**src/rtl/cmd_mem_loader.sv**
```systemverilog
// Command memory loader: packs MEM_TO_CMD input words into one command and
// writes it to the command bank at consecutive addresses from a programmed base.
module cmd_mem_loader #(
  parameter int CMD_WIDTH      = 128,
  parameter int MEM_WIDTH      = 32,
  parameter int CMD_ADDR_WIDTH = 16
) (
  input  logic                      clk,
  input  logic                      reset,
  input  logic                      load_start,
  input  logic [CMD_ADDR_WIDTH-1:0] start_addr,
  input  logic [CMD_ADDR_WIDTH:0]   load_len,
  input  logic                      abort,
  input  logic [MEM_WIDTH-1:0]      word_in,
  input  logic                      word_valid,
  output logic                      word_ready,
  output logic [CMD_WIDTH-1:0]      cmd_write,
  output logic [CMD_ADDR_WIDTH-1:0] cmd_write_addr,
  output logic                      cmd_write_enable,
  output logic                      busy,
  output logic                      done,
  output logic [CMD_ADDR_WIDTH:0]   cmds_written
);

  localparam int MEM_TO_CMD = CMD_WIDTH / MEM_WIDTH;
  localparam int IDX_W      = (MEM_TO_CMD > 1) ? $clog2(MEM_TO_CMD) : 1;

  typedef enum logic [1:0] {IDLE, LOAD, FLUSH} state_t;

  state_t                    state_q, state_d;
  logic [IDX_W-1:0]          idx_q, idx_d;
  logic [CMD_WIDTH-1:0]      pack_q, pack_d;
  logic [CMD_ADDR_WIDTH-1:0] addr_q, addr_d;
  logic [CMD_ADDR_WIDTH:0]   len_q, len_d;
  logic [CMD_ADDR_WIDTH:0]   cnt_q, cnt_d, cnt_inc;
  logic                      ready_q, ready_d;
  logic [CMD_WIDTH-1:0]      wdata_q, wdata_d;
  logic [CMD_ADDR_WIDTH-1:0] waddr_q, waddr_d;
  logic                      we_q, we_d;
  logic                      done_q, done_d;
  logic                      accept;

  always_comb begin
    state_d = state_q;
    idx_d   = idx_q;
    pack_d  = pack_q;
    addr_d  = addr_q;
    len_d   = len_q;
    cnt_d   = cnt_q;
    ready_d = ready_q;
    wdata_d = wdata_q;
    waddr_d = waddr_q;
    we_d    = 1'b0;
    done_d  = 1'b0;
    cnt_inc = cnt_q + 1'b1;
    accept  = word_valid & ready_q;

    case (state_q)
      IDLE: begin
        if (load_start) begin
          cnt_d = '0;
          if (load_len != '0) begin
            state_d = LOAD;
            ready_d = 1'b1;
            addr_d  = start_addr;
            len_d   = load_len;
            idx_d   = '0;
          end else begin
            done_d = 1'b1;
          end
        end
      end
      LOAD: begin
        // abort outranks a word arriving in the same cycle, even a completing one
        if (abort) begin
          state_d = IDLE;
          ready_d = 1'b0;
          idx_d   = '0;
        end else if (accept) begin
          for (int unsigned k = 0; k < MEM_TO_CMD; k++) begin
            if (idx_q == IDX_W'(k)) pack_d[k*MEM_WIDTH +: MEM_WIDTH] = word_in;
          end
          if (idx_q == IDX_W'(MEM_TO_CMD - 1)) begin
            idx_d   = '0;
            we_d    = 1'b1;
            wdata_d = pack_d;
            waddr_d = addr_q;
            addr_d  = addr_q + 1'b1;
            cnt_d   = cnt_inc;
            if (cnt_inc == len_q) begin
              state_d = FLUSH;
              ready_d = 1'b0;
            end
          end else begin
            idx_d = idx_q + 1'b1;
          end
        end
      end
      FLUSH: begin
        state_d = IDLE;
        done_d  = 1'b1;
      end
      default: state_d = IDLE;
    endcase
  end

  always_ff @(posedge clk) begin
    if (reset) begin
      state_q <= IDLE;
      idx_q   <= '0;
      pack_q  <= '0;
      addr_q  <= '0;
      len_q   <= '0;
      cnt_q   <= '0;
      ready_q <= 1'b0;
      wdata_q <= '0;
      waddr_q <= '0;
      we_q    <= 1'b0;
      done_q  <= 1'b0;
    end else begin
      state_q <= state_d;
      idx_q   <= idx_d;
      pack_q  <= pack_d;
      addr_q  <= addr_d;
      len_q   <= len_d;
      cnt_q   <= cnt_d;
      ready_q <= ready_d;
      wdata_q <= wdata_d;
      waddr_q <= waddr_d;
      we_q    <= we_d;
      done_q  <= done_d;
    end
  end

  assign word_ready       = ready_q;
  assign cmd_write        = wdata_q;
  assign cmd_write_addr   = waddr_q;
  assign cmd_write_enable = we_q;
  assign busy             = (state_q == LOAD);
  assign done             = done_q;
  assign cmds_written     = cnt_q;

endmodule

```
**config.mk**
```make
export PLATFORM = ihp-sg13g2
export DESIGN_NAME = cmd_mem_loader
export DESIGN_NICKNAME = d
export VERILOG_FILES = /design/src/rtl/cmd_mem_loader.sv
export SDC_FILE = /design/constraint.sdc
export NUM_CORES = 1
export LEC_CHECK = 0
export BUFFER_PORTS_ARGS = -buffer_cell sg13g2_buf_2
export CORE_MARGIN = 24
export CORE_UTILIZATION = 54
export CTS_CLUSTER_SIZE = 5
export DETAILED_ROUTE_END_ITERATION = 16
export GPL_TIMING_DRIVEN = 0
export PLACE_DENSITY = 0.81
export SETUP_SLACK_MARGIN = 0.15
export SLEW_MARGIN = 10
export SYNTH_ARGS = -nofsm -noshare
export SYNTH_HDL_FRONTEND = slang
export SYNTH_SLANG_ARGS = --single-unit
export TNS_END_PERCENT = 30
```
**constraint.sdc**
```tcl
create_clock -name clk -period 2.1 [get_ports clk]
set_clock_uncertainty 0.05 [all_clocks]
set_input_delay 0.42 -clock clk [delete_from_list [all_inputs] [get_ports clk]]
set_output_delay 0.42 -clock clk [all_outputs]
set_load 0.03 [all_outputs]
```
**ihp-sg13g2_excerpts/config.mk**
```make
# Excerpt of ihp-sg13g2/config.mk
# A value set with ?= is a default, which the design's own settings replace.
export DONT_USE_CELLS += \
sg13g2_lgcp_1 \
sg13g2_sighold \
sg13g2_slgcp_1 \
sg13g2_dfrbp_2
export IO_PLACER_V ?= Metal2
export IO_PLACER_H ?= Metal3
export MIN_ROUTING_LAYER    ?= Metal2
export MAX_ROUTING_LAYER    ?= Metal5
```
**ihp-sg13g2_excerpts/tech.lef**
```lef
# Excerpt of ihp-sg13g2/lef/sg13g2_tech.lef
LAYER Metal2
  TYPE ROUTING ;
  DIRECTION VERTICAL ;
  PITCH 0.48 ;
  WIDTH 0.20 ;
END Metal2
LAYER Metal3
  TYPE ROUTING ;
  DIRECTION HORIZONTAL ;
  PITCH 0.42 ;
  WIDTH 0.20 ;
END Metal3
LAYER Metal4
  TYPE ROUTING ;
  DIRECTION VERTICAL ;
  PITCH 0.48 ;
  WIDTH 0.20 ;
END Metal4
LAYER Metal5
  TYPE ROUTING ;
  DIRECTION HORIZONTAL ;
  PITCH 0.42 ;
  WIDTH 0.20 ;
END Metal5
# Excerpt of ihp-sg13g2/lef/sg13g2_stdcell.lef
SITE CoreSite
  CLASS CORE ;
  SIZE 0.48 BY 3.78 ;
END CoreSite
```
**ihp-sg13g2_excerpts/setRC.tcl**
```tcl
# Excerpt of ihp-sg13g2/setRC.tcl
# Resistance in kohm and capacitance in pF, per um of wire. Final timing uses extracted values instead.
set_layer_rc -layer Metal2 -resistance 2.53519E-03 -capacitance 1.69121E-04
set_layer_rc -layer Metal3 -resistance 1.54329E-03 -capacitance 1.82832E-04
set_layer_rc -layer Metal4 -resistance 6.31424E-04 -capacitance 1.66454E-04
set_layer_rc -layer Metal5 -resistance 6.84051E-04 -capacitance 8.57431E-05
set_wire_rc -signal -resistance 2.07259E-03 -capacitance 1.73072E-04
set_wire_rc -clock -resistance 2.48603E-03 -capacitance 1.44812E-04
```
**ihp-sg13g2_excerpts/cells.lib**
```liberty
/* An excerpt, not the whole library; the values are those that the flow read. Cells: for some kinds
   of gate, the type with the most total area after synthesis. It also covers part of the worst
   setup path after layout. Delay tables are given for some arcs of that path, cut to the rows and
   columns near its slews and loads. Of an arc's conditions, only those that set its delay on the
   path are kept. Everything else is left out. */
/* ihp-sg13g2/lib/sg13g2_stdcell_typ_1p20V_25C.lib */
library (sg13g2_stdcell_typ_1p20V_25C) {
  delay_model : table_lookup;
  capacitive_load_unit (1,pf);
  leakage_power_unit : "1pW";
  time_unit : "1ns";
  voltage_unit : "1V";
  input_threshold_pct_fall : 50;
  input_threshold_pct_rise : 50;
  nom_temperature : 25;
  nom_voltage : 1.2;
  output_threshold_pct_fall : 50;
  output_threshold_pct_rise : 50;
  slew_lower_threshold_pct_fall : 20;
  slew_lower_threshold_pct_rise : 20;
  slew_upper_threshold_pct_fall : 80;
  slew_upper_threshold_pct_rise : 80;
  operating_conditions (sg13g2_stdcell_typ_1p20V_25C) {
    process : 1;
    temperature : 25;
    voltage : 1.2;
  }
  lu_table_template (TIMING_DELAY_7x7ds1) {
    variable_1 : input_net_transition;
    variable_2 : total_output_net_capacitance;
  }
  cell (sg13g2_a21oi_1) {
    area : 9.072;
    cell_leakage_power : 114.477;
    pin (Y) {
      direction : "output";
      function : "!((A1*A2)+B1)";
    }
    pin (A1) {
      direction : "input";
      capacitance : 0.00301392;
    }
    pin (A2) {
      direction : "input";
      capacitance : 0.00304949;
    }
    pin (B1) {
      direction : "input";
      capacitance : 0.00287829;
    }
  }
  cell (sg13g2_and2_1) {
    area : 9.072;
    pin (X) {
      direction : "output";
      function : "(A*B)";
      timing () {
        related_pin : "B";
        timing_sense : positive_unate;
        timing_type : combinational;
        cell_fall (TIMING_DELAY_7x7ds1) {
          index_1 ("0.0186, 0.0966");
          index_2 ("0.001, 0.0234");
          values ( \
            "0.0614448, 0.117965", \
            "0.0973659, 0.155017" \
          );
        }
      }
    }
    pin (A) {
      direction : "input";
      capacitance : 0.00254256;
    }
    pin (B) {
      direction : "input";
      capacitance : 0.00253612;
    }
  }
  cell (sg13g2_buf_1) {
    area : 7.2576;
    cell_leakage_power : 110.317;
    pin (X) {
      direction : "output";
      function : "A";
    }
    pin (A) {
      direction : "input";
      capacitance : 0.00226339;
    }
  }
  cell (sg13g2_buf_2) {
    area : 9.072;
    pin (X) {
      direction : "output";
      function : "A";
      timing () {
        related_pin : "A";
        timing_sense : positive_unate;
        timing_type : combinational;
        cell_rise (TIMING_DELAY_7x7ds1) {
          index_1 ("0.0186, 0.0966");
          index_2 ("0.0468, 0.078, 0.1296");
          values ( \
            "0.126202, 0.169967, 0.241918", \
            "0.164723, 0.20844, 0.280341" \
          );
        }
      }
    }
    pin (A) {
      direction : "input";
      capacitance : 0.00261926;
    }
  }
  cell (sg13g2_dfrbpq_1) {
    area : 48.9888;
    cell_leakage_power : 510.516;
    pin (Q) {
      direction : "output";
      function : "IQ";
    }
    pin (CLK) {
      direction : "input";
      capacitance : 0.00276968;
    }
    pin (D) {
      direction : "input";
      capacitance : 0.00141962;
    }
    pin (RESET_B) {
      direction : "input";
      capacitance : 0.00508666;
    }
    ff (IQ,IQN) {
      clear : "RESET_B'";
      clocked_on : "CLK";
      next_state : "D";
    }
  }
  cell (sg13g2_mux2_1) {
    area : 18.144;
    pin (X) {
      direction : "output";
      function : "(!S*A0)+(S*A1)";
      timing () {
        related_pin : "S";
        timing_sense : negative_unate;
        timing_type : combinational;
        when : "(A0 * !A1)";
        cell_fall (TIMING_DELAY_7x7ds1) {
          index_1 ("0.0966, 0.174");
          index_2 ("0.001, 0.0234");
          values ( \
            "0.171992, 0.237997", \
            "0.193266, 0.259153" \
          );
        }
      }
    }
    pin (A0) {
      direction : "input";
      capacitance : 0.00278055;
    }
    pin (A1) {
      direction : "input";
      capacitance : 0.00288461;
    }
    pin (S) {
      direction : "input";
      capacitance : 0.00505031;
    }
  }
  cell (sg13g2_nand2_1) {
    area : 7.2576;
    cell_leakage_power : 81.2456;
    pin (Y) {
      direction : "output";
      function : "!(A*B)";
    }
    pin (A) {
      direction : "input";
      capacitance : 0.00288593;
    }
    pin (B) {
      direction : "input";
      capacitance : 0.00297812;
    }
  }
  cell (sg13g2_nor2_2) {
    area : 10.8864;
    pin (Y) {
      direction : "output";
      function : "!(A+B)";
      timing () {
        related_pin : "A";
        timing_sense : negative_unate;
        timing_type : combinational;
        cell_rise (TIMING_DELAY_7x7ds1) {
          index_1 ("0.0186, 0.0966, 0.174");
          index_2 ("0.001, 0.0234");
          values ( \
            "0.0393946, 0.106203", \
            "0.0627281, 0.136898", \
            "0.0745904, 0.16073" \
          );
        }
      }
    }
    pin (A) {
      direction : "input";
      capacitance : 0.00580332;
    }
    pin (B) {
      direction : "input";
      capacitance : 0.00560432;
    }
  }
  cell (sg13g2_or2_1) {
    area : 9.072;
    pin (X) {
      direction : "output";
      function : "(A+B)";
      timing () {
        related_pin : "B";
        timing_sense : positive_unate;
        timing_type : combinational;
        cell_rise (TIMING_DELAY_7x7ds1) {
          index_1 ("0.0186, 0.0966, 0.174");
          index_2 ("0.001, 0.0234, 0.039");
          values ( \
            "0.0521907, 0.117816, 0.161141", \
            "0.0863646, 0.152687, 0.196159", \
            "0.107793, 0.174958, 0.218268" \
          );
        }
      }
    }
    pin (A) {
      direction : "input";
      capacitance : 0.00246875;
    }
    pin (B) {
      direction : "input";
      capacitance : 0.00229712;
    }
  }
}
```
; Yosys cells after proc, flatten, opt, wreduce, memory -nomap -nowiden
; Index checks and enable logic that the tools add are counted.
[word_totals]
ff_bits = 329
in_bits = 70
out_inout_bits = 165
elab_cells = 84
[classes]
addsub = 3
n_eq_ne = 14
mux = 39
bitwise_logic = 4
n_reduce_logical = 13
[op_table]
columns = op, count
row1 = $mux 32, 4
row2 = $mux 16, 5
row3 = $mux 17, 4
row4 = $pmux 17 s2, 1
row5 = $pmux 16 s2, 1
row6 = $mux 2, 11
row7 = $add 17x1->17 const B, 1
row8 = $eq 17x17->1, 1
row9 = $reduce_bool 17->1, 1
row10 = $add 16x1->16 const B, 1
row11 = $reduce_and 6->1, 2
row12 = $reduce_and 5->1, 2
row13 = $mux 1, 9
row14 = $ne 3x2->1 const B, 3
row15 = $pmux 2 s2, 2
row16 = $reduce_and 4->1, 2
row17 = $eq 2x2->1 const B, 3
row18 = $ne 2x2->1 const B, 3
row19 = $reduce_and 3->1, 2
row20 = $eq 2x1->1 const B, 2
row21 = $logic_not 2->1, 2
row22 = $ne 2x1->1 const B, 2
row23 = $pmux 1 s2, 2
row24 = $reduce_or 4->1, 1
row25 = 4 further kinds, 6

; Logic depth before layout (Yosys ltp)
[logic_depth]
ltp_word = 7
mapped_depth = 12
mapped_depth_nobuf = 7

; Worst setup path after synthesis
; No wires, ideal clock.
[synth_path]
path_kind = input to register
from = input load_len[9]
to = register len_q[9]
setup_time_ns = 0.117
arrival_ns = 1.518
t_required_ns = 1.933
slack_ns = 0.415
stages = 10
path_buffers = 3
path_cell_list = nor4_1 nand3_1 nor2_1 or3_1 buf_1 or2_1 buf_8 buf_4 mux2_1 and2_1
[synth_between]
elab_chain_cells = 2
[synth_rtl]
columns = element, line_no
row1 = "start, declared", 12  ; input logic [CMD_ADDR_WIDTH:0] load_len,
row2 = $reduce_bool 17->1, 62  ; if (load_len != '0) begin
row3 = $reduce_and 3->1 (no source line), -
row4 = "end signal, assigned", 125  ; len_q <= len_d;
row5 = "end, declared", 34  ; logic [CMD_ADDR_WIDTH:0] len_q, len_d;
; Parallel ways exist; a longest one is shown, timed or not.
; A chain may end at the register's enable or synchronous reset.

; Worst setup path after layout
[layout_path]
from = register state_q[0]
to = register len_q[14]
[layout_between]
elab_chain_cells = 2
[layout_rtl]
columns = element, line_no
row1 = "start, declared", 30  ; state_t state_q, state_d;
row2 = "start signal, assigned", 121  ; state_q <= state_d;
row3 = $logic_not 2->1, 58  ; case (state_q)
row4 = $reduce_and 3->1 (no source line), -
; Every way passes these cells.

; Cells and area after synthesis, for the excerpt's cell types
[synth_cells_by_type]
columns = cell, count, area_um2
row1 = dfrbpq_1, 297, 14549.7
row2 = nand2_1, 497, 3607.0
row3 = a21oi_1, 287, 2603.7
row4 = buf_1, 109, 791.1
row5 = mux2_1, 20, 362.9
row6 = and2_1, 27, 244.9
row7 = buf_2, 26, 235.9
row8 = or2_1, 5, 45.4
row9 = types not in the excerpt (24), 234, 2452.5
row10 = all cells, 1502, 24893.0

; Slew, load and delay along the final worst setup path
; Extracted parasitics: loads include the wires, and delays are computed at the effective capacitance, not at the whole load.
[layout_launch]
path_kind = register to register
launch_clk_at_ns = 0.3818
[layout_arcs]
columns = cell, arc, edge_in_out, wire_delay_in_ns, input_slew_ns, output_load_pF, cell_delay_ns
row1 = dfrbpq_1, CLK->Q, rise->fall, 0.0000, 0.0208, 0.0053, 0.1658
row2 = buf_2, A->X, fall->fall, 0.0001, 0.0258, 0.0318, 0.1054
row3 = nor2_1, B->Y, fall->rise, 0.0004, 0.0606, 0.0118, 0.1151
row4 = nand3_1, A->Y, rise->fall, 0.0001, 0.1167, 0.0069, 0.1140
row5 = nor2_2, A->Y, fall->rise, 0.0000, 0.0926, 0.0171, 0.1144
row6 = or3_1, B->X, rise->rise, 0.0002, 0.1075, 0.0047, 0.1157
row7 = buf_1, A->X, rise->rise, 0.0000, 0.0325, 0.0242, 0.1232
row8 = or2_1, B->X, rise->rise, 0.0004, 0.1048, 0.0100, 0.1153
row9 = buf_8, A->X, rise->rise, 0.0001, 0.0510, 0.0194, 0.0788
row10 = buf_2, A->X, rise->rise, 0.0002, 0.0243, 0.0491, 0.1318
row11 = buf_4, A->X, rise->rise, 0.0008, 0.1068, 0.0189, 0.1312
row12 = buf_2, A->X, rise->rise, 0.0000, 0.0385, 0.0498, 0.1396
row13 = mux2_1, S->X, rise->fall, 0.0009, 0.1083, 0.0033, 0.1819
row14 = and2_1, B->X, fall->fall, 0.0000, 0.0361, 0.0038, 0.0766
[layout_capture]
arrival_ns = 2.0937
t_required_ns = 2.3204
slack_ns = 0.2267

==> out/metrics.yaml <==
floorplanning:
  taps: 0
  die_w_um: 263
  die_area_um2: 69000
  std_cell_rows: 56
  coreArea_um2: 45400
  start_util: 0.548
  io_pins: 235
  die_y_um: 263
timing:
  drv_fanout: 1
  period_needed_ps: 1870
  worstMarginPinSlew_ps: 287
  hold_viol: 0
  rsz0062_at_grt: "yes"
  setup_tns_ps: 0
  setup_viol_count_final: 0
  finalMaxSlewViolations: 0
  timing.fmax_mhz: 534
  min_period_over_period: 0.892
  max_slew_margin: 0.886
route:
  dr_total_vias: 12900
  wl_metal3_um: 27700
  drtIter0Drc: 834
  drtAntennaViolNets: 0
  wl_metal4_um: 4220
  viasPerCell: 5.81
  routed.top_layer: "Metal5"
  wl_metal2_um: 33500
  wl_per_cell_um: 29.5
  first_pass_iters: 5
  drc: 0
  wirelength_um: 65400
yosys:
  netlist_top_cells_area: "dfrbpq_1 (58%), nand2_1 (14%), a21oi_1 (10%)"
  yosysTopAreaCell: "dfrbpq_1"
  yosysSeqAreaShare: 0.584
  ys_seq_elements: 297
  synth_area_um2: 24900
  syn_inst: 1502
  synth_top_area_share: 0.584
  avgSynthCellArea_um2: 16.6
  synth_cell_type_count: 32
  yosys_warnings: 1
  yosys_most_used_dff: "dfrbpq_1"
clocking:
  clockBufferDepth: 3
  path_clk_slew_ps: 20
  htree_levels: 4
  cts.sinks: 297
  numCtsBuffers: 77
  cts_tree: "built"
  cts_root_buffer: "buf_8"
  clock_latency_ps: 390
  hold_buffers: 0
worst_setup_path:
  cp.arrival_ps: 2090
  cp.required_ps: 2320
  critPathCaptureType: "register"
  slowest_delay_ps: 180
  cp-start-kind: "register"
  critical_path.top_delay_family: "buffers and inverters"
  crit_buf_inv: 6
  worst-path-max-fanout: 8
  worst-setup-path-type: "register to register"
  path_cells: "buf_2 -> nor2_1 -> nand3_1 -> nor2_2 -> or3_1 -> buf_1 -> or2_1 -> buf_8 -> buf_2 -> buf_4 -> buf_2 -> mux2_1 -> and2_1"
  critPathMostFrequentCell: "buf_2"
  cp_slowest_cell: "mux2_1"
hold_path:
  hp-class: "primary input to register"
pwr:
  p_clk_frac: 0.471
  switchingPower_mw: 2.69
  internal_power_mw: 13.7
  combPwrFrac: 0.049
  p_sw_frac: 0.164
  irDropWorstVdd_uv: 42200
  power.leakage_nw: 965
  p_seq_frac: 0.479
  p_per_area_nw_per_um2: 487
  finalPower_mw: 16.4
cells_and_area:
  layout_common_cells: "nand2_1 (497), dfrbpq_1 (297), tiehi (297), a21oi_1 (287), buf_2 (277)"
  num-fill-cells: 1987
  diodes: 0
  fin_cells: 2217
  layout_commonest_cell: "nand2_1"
  drive_above_1_share: 0.170
  nets: 2284
  area_growth_pct: 35.3
global_routing:
  grt_max_degree: 17
  grt_first_pass_wirelength_um: 95100
  antenna_found_initial: 0
  gr-total-overflow: 0
  first_global_vias: 12400
  grt_usage: 0.122
run_status:
  status: "finished, violations left"
  violations: "fanout limit"
place:
  hpwl_um: 51100
  gp_congestion: 0.558
  io_buffer_count: 232
  dp.cells: 2127
flow_run:
  maxCapViolations: 0
[cell families (layout without fill, tap and decap cells)]
kind of cell	after synthesis	count (layout)	share of synthesized area
flip-flops	297	297	0.584
AO/OA/AOI/OAI	347	347	0.129
buffers and inverters	155	574	0.0507
AND/OR/NAND/NOR	662	662	0.209
other	1	297	0.000292
multiplexers	21	21	0.0161
XOR/XNOR	19	19	0.0111
[final timing paths]
| path | startpoint | end | slack (ps) | cells past startpoint |
|---|---|---|---|---|
| worst max-delay path | state_q[0] | len_q[14] | 230 | 13 |
| worst min-delay path | start_addr[0] | addr_q[0] | 180 | 3 |
| worst max register to register | state_q[0] | len_q[14] | 230 | 13 |
| worst min register to register | cmd_write_addr[12] | cmd_write_addr[12] | 240 | 2 |
[registers in the layout (all words and copies together), names as in the netlist]
register and flops:
cmd_write 128, pack_q 96, cmds_written 17, len_q 17
addr_q 16, cmd_write_addr 16, idx_q 2, state_q 2
cmd_write_enable 1, done 1, word_ready 1
[worst register-to-register path, stage delays in order (launching register included)]
cell      delay, ps
dfrbpq_1        170
buf_2           110
nor2_1          120
nand3_1         110
nor2_2          110
or3_1           120
buf_1           120
or2_1           120
buf_8            80
buf_2           130
buf_4           130
buf_2           140
mux2_1          180
and2_1           80
[routing by layer]
layer,vias to the layer above,GRT usage
Metal3,577,0.183
Metal1,6328,-
Metal5,-,0
Metal2,5978,0.313
Metal4,2,0.00714
[power groups by stage]
| stage | clock [mW] | sequential [mW] | combinational (mW) |
|---|---|---|---|
| floorplan | 0 | 7.90 | 0.518 |
| global placement | 0 | 7.92 | 0.712 |
| detailed placement | 0 | 7.92 | 0.775 |
| CTS | 7.75 | 7.87 | 0.784 |
| global route | 7.99 | 7.87 | 0.883 |
| finish | 7.73 | 7.87 | 0.806 |
[final cells by class]
class,instances,area [µm²],area share
timing repair buffer,337,2920,0.0868
tie,297,2160,0.0640
multi-input combinational,1049,9080,0.270
buffer,143,1220,0.0363
clock buffer,82,3680,0.109
sequential,297,14500,0.432
inverter,12,65.3,0.00194
[synth_stat cells (13+ instances only)]
library cell	count
nand2b_1	13
nor3_1	13
nand3b_1	13
buf_2	26
and2_1	27
xnor2_1	13
a21oi_1	287
nor2_1	39
nand3_1	15
buf_1	109
mux2_1	20
nand2_1	497
o21ai_1	39
dfrbpq_1	297
a22oi_1	15
[metrics by stage]
step	instance area (µm²)	utilization	hold WS (ps)	setup slack, ps
after CTS	33600	0.739	156	102
after floorplan	27000	-	226	415
final	33700	0.741	178	227
after global placement	29100	0.642	230	48.9
after global routing	33700	0.741	157	117
after detailed placement	29900	0.657	235	-432
[repair_timing]
action                     CTS  global route
setup endpoints to repair   51           165
gates resized for setup     10            20
pin swaps                    1             5
setup buffers                2             6
cloned                       0             0
Note: power is estimated with default switching activity, not from simulation.
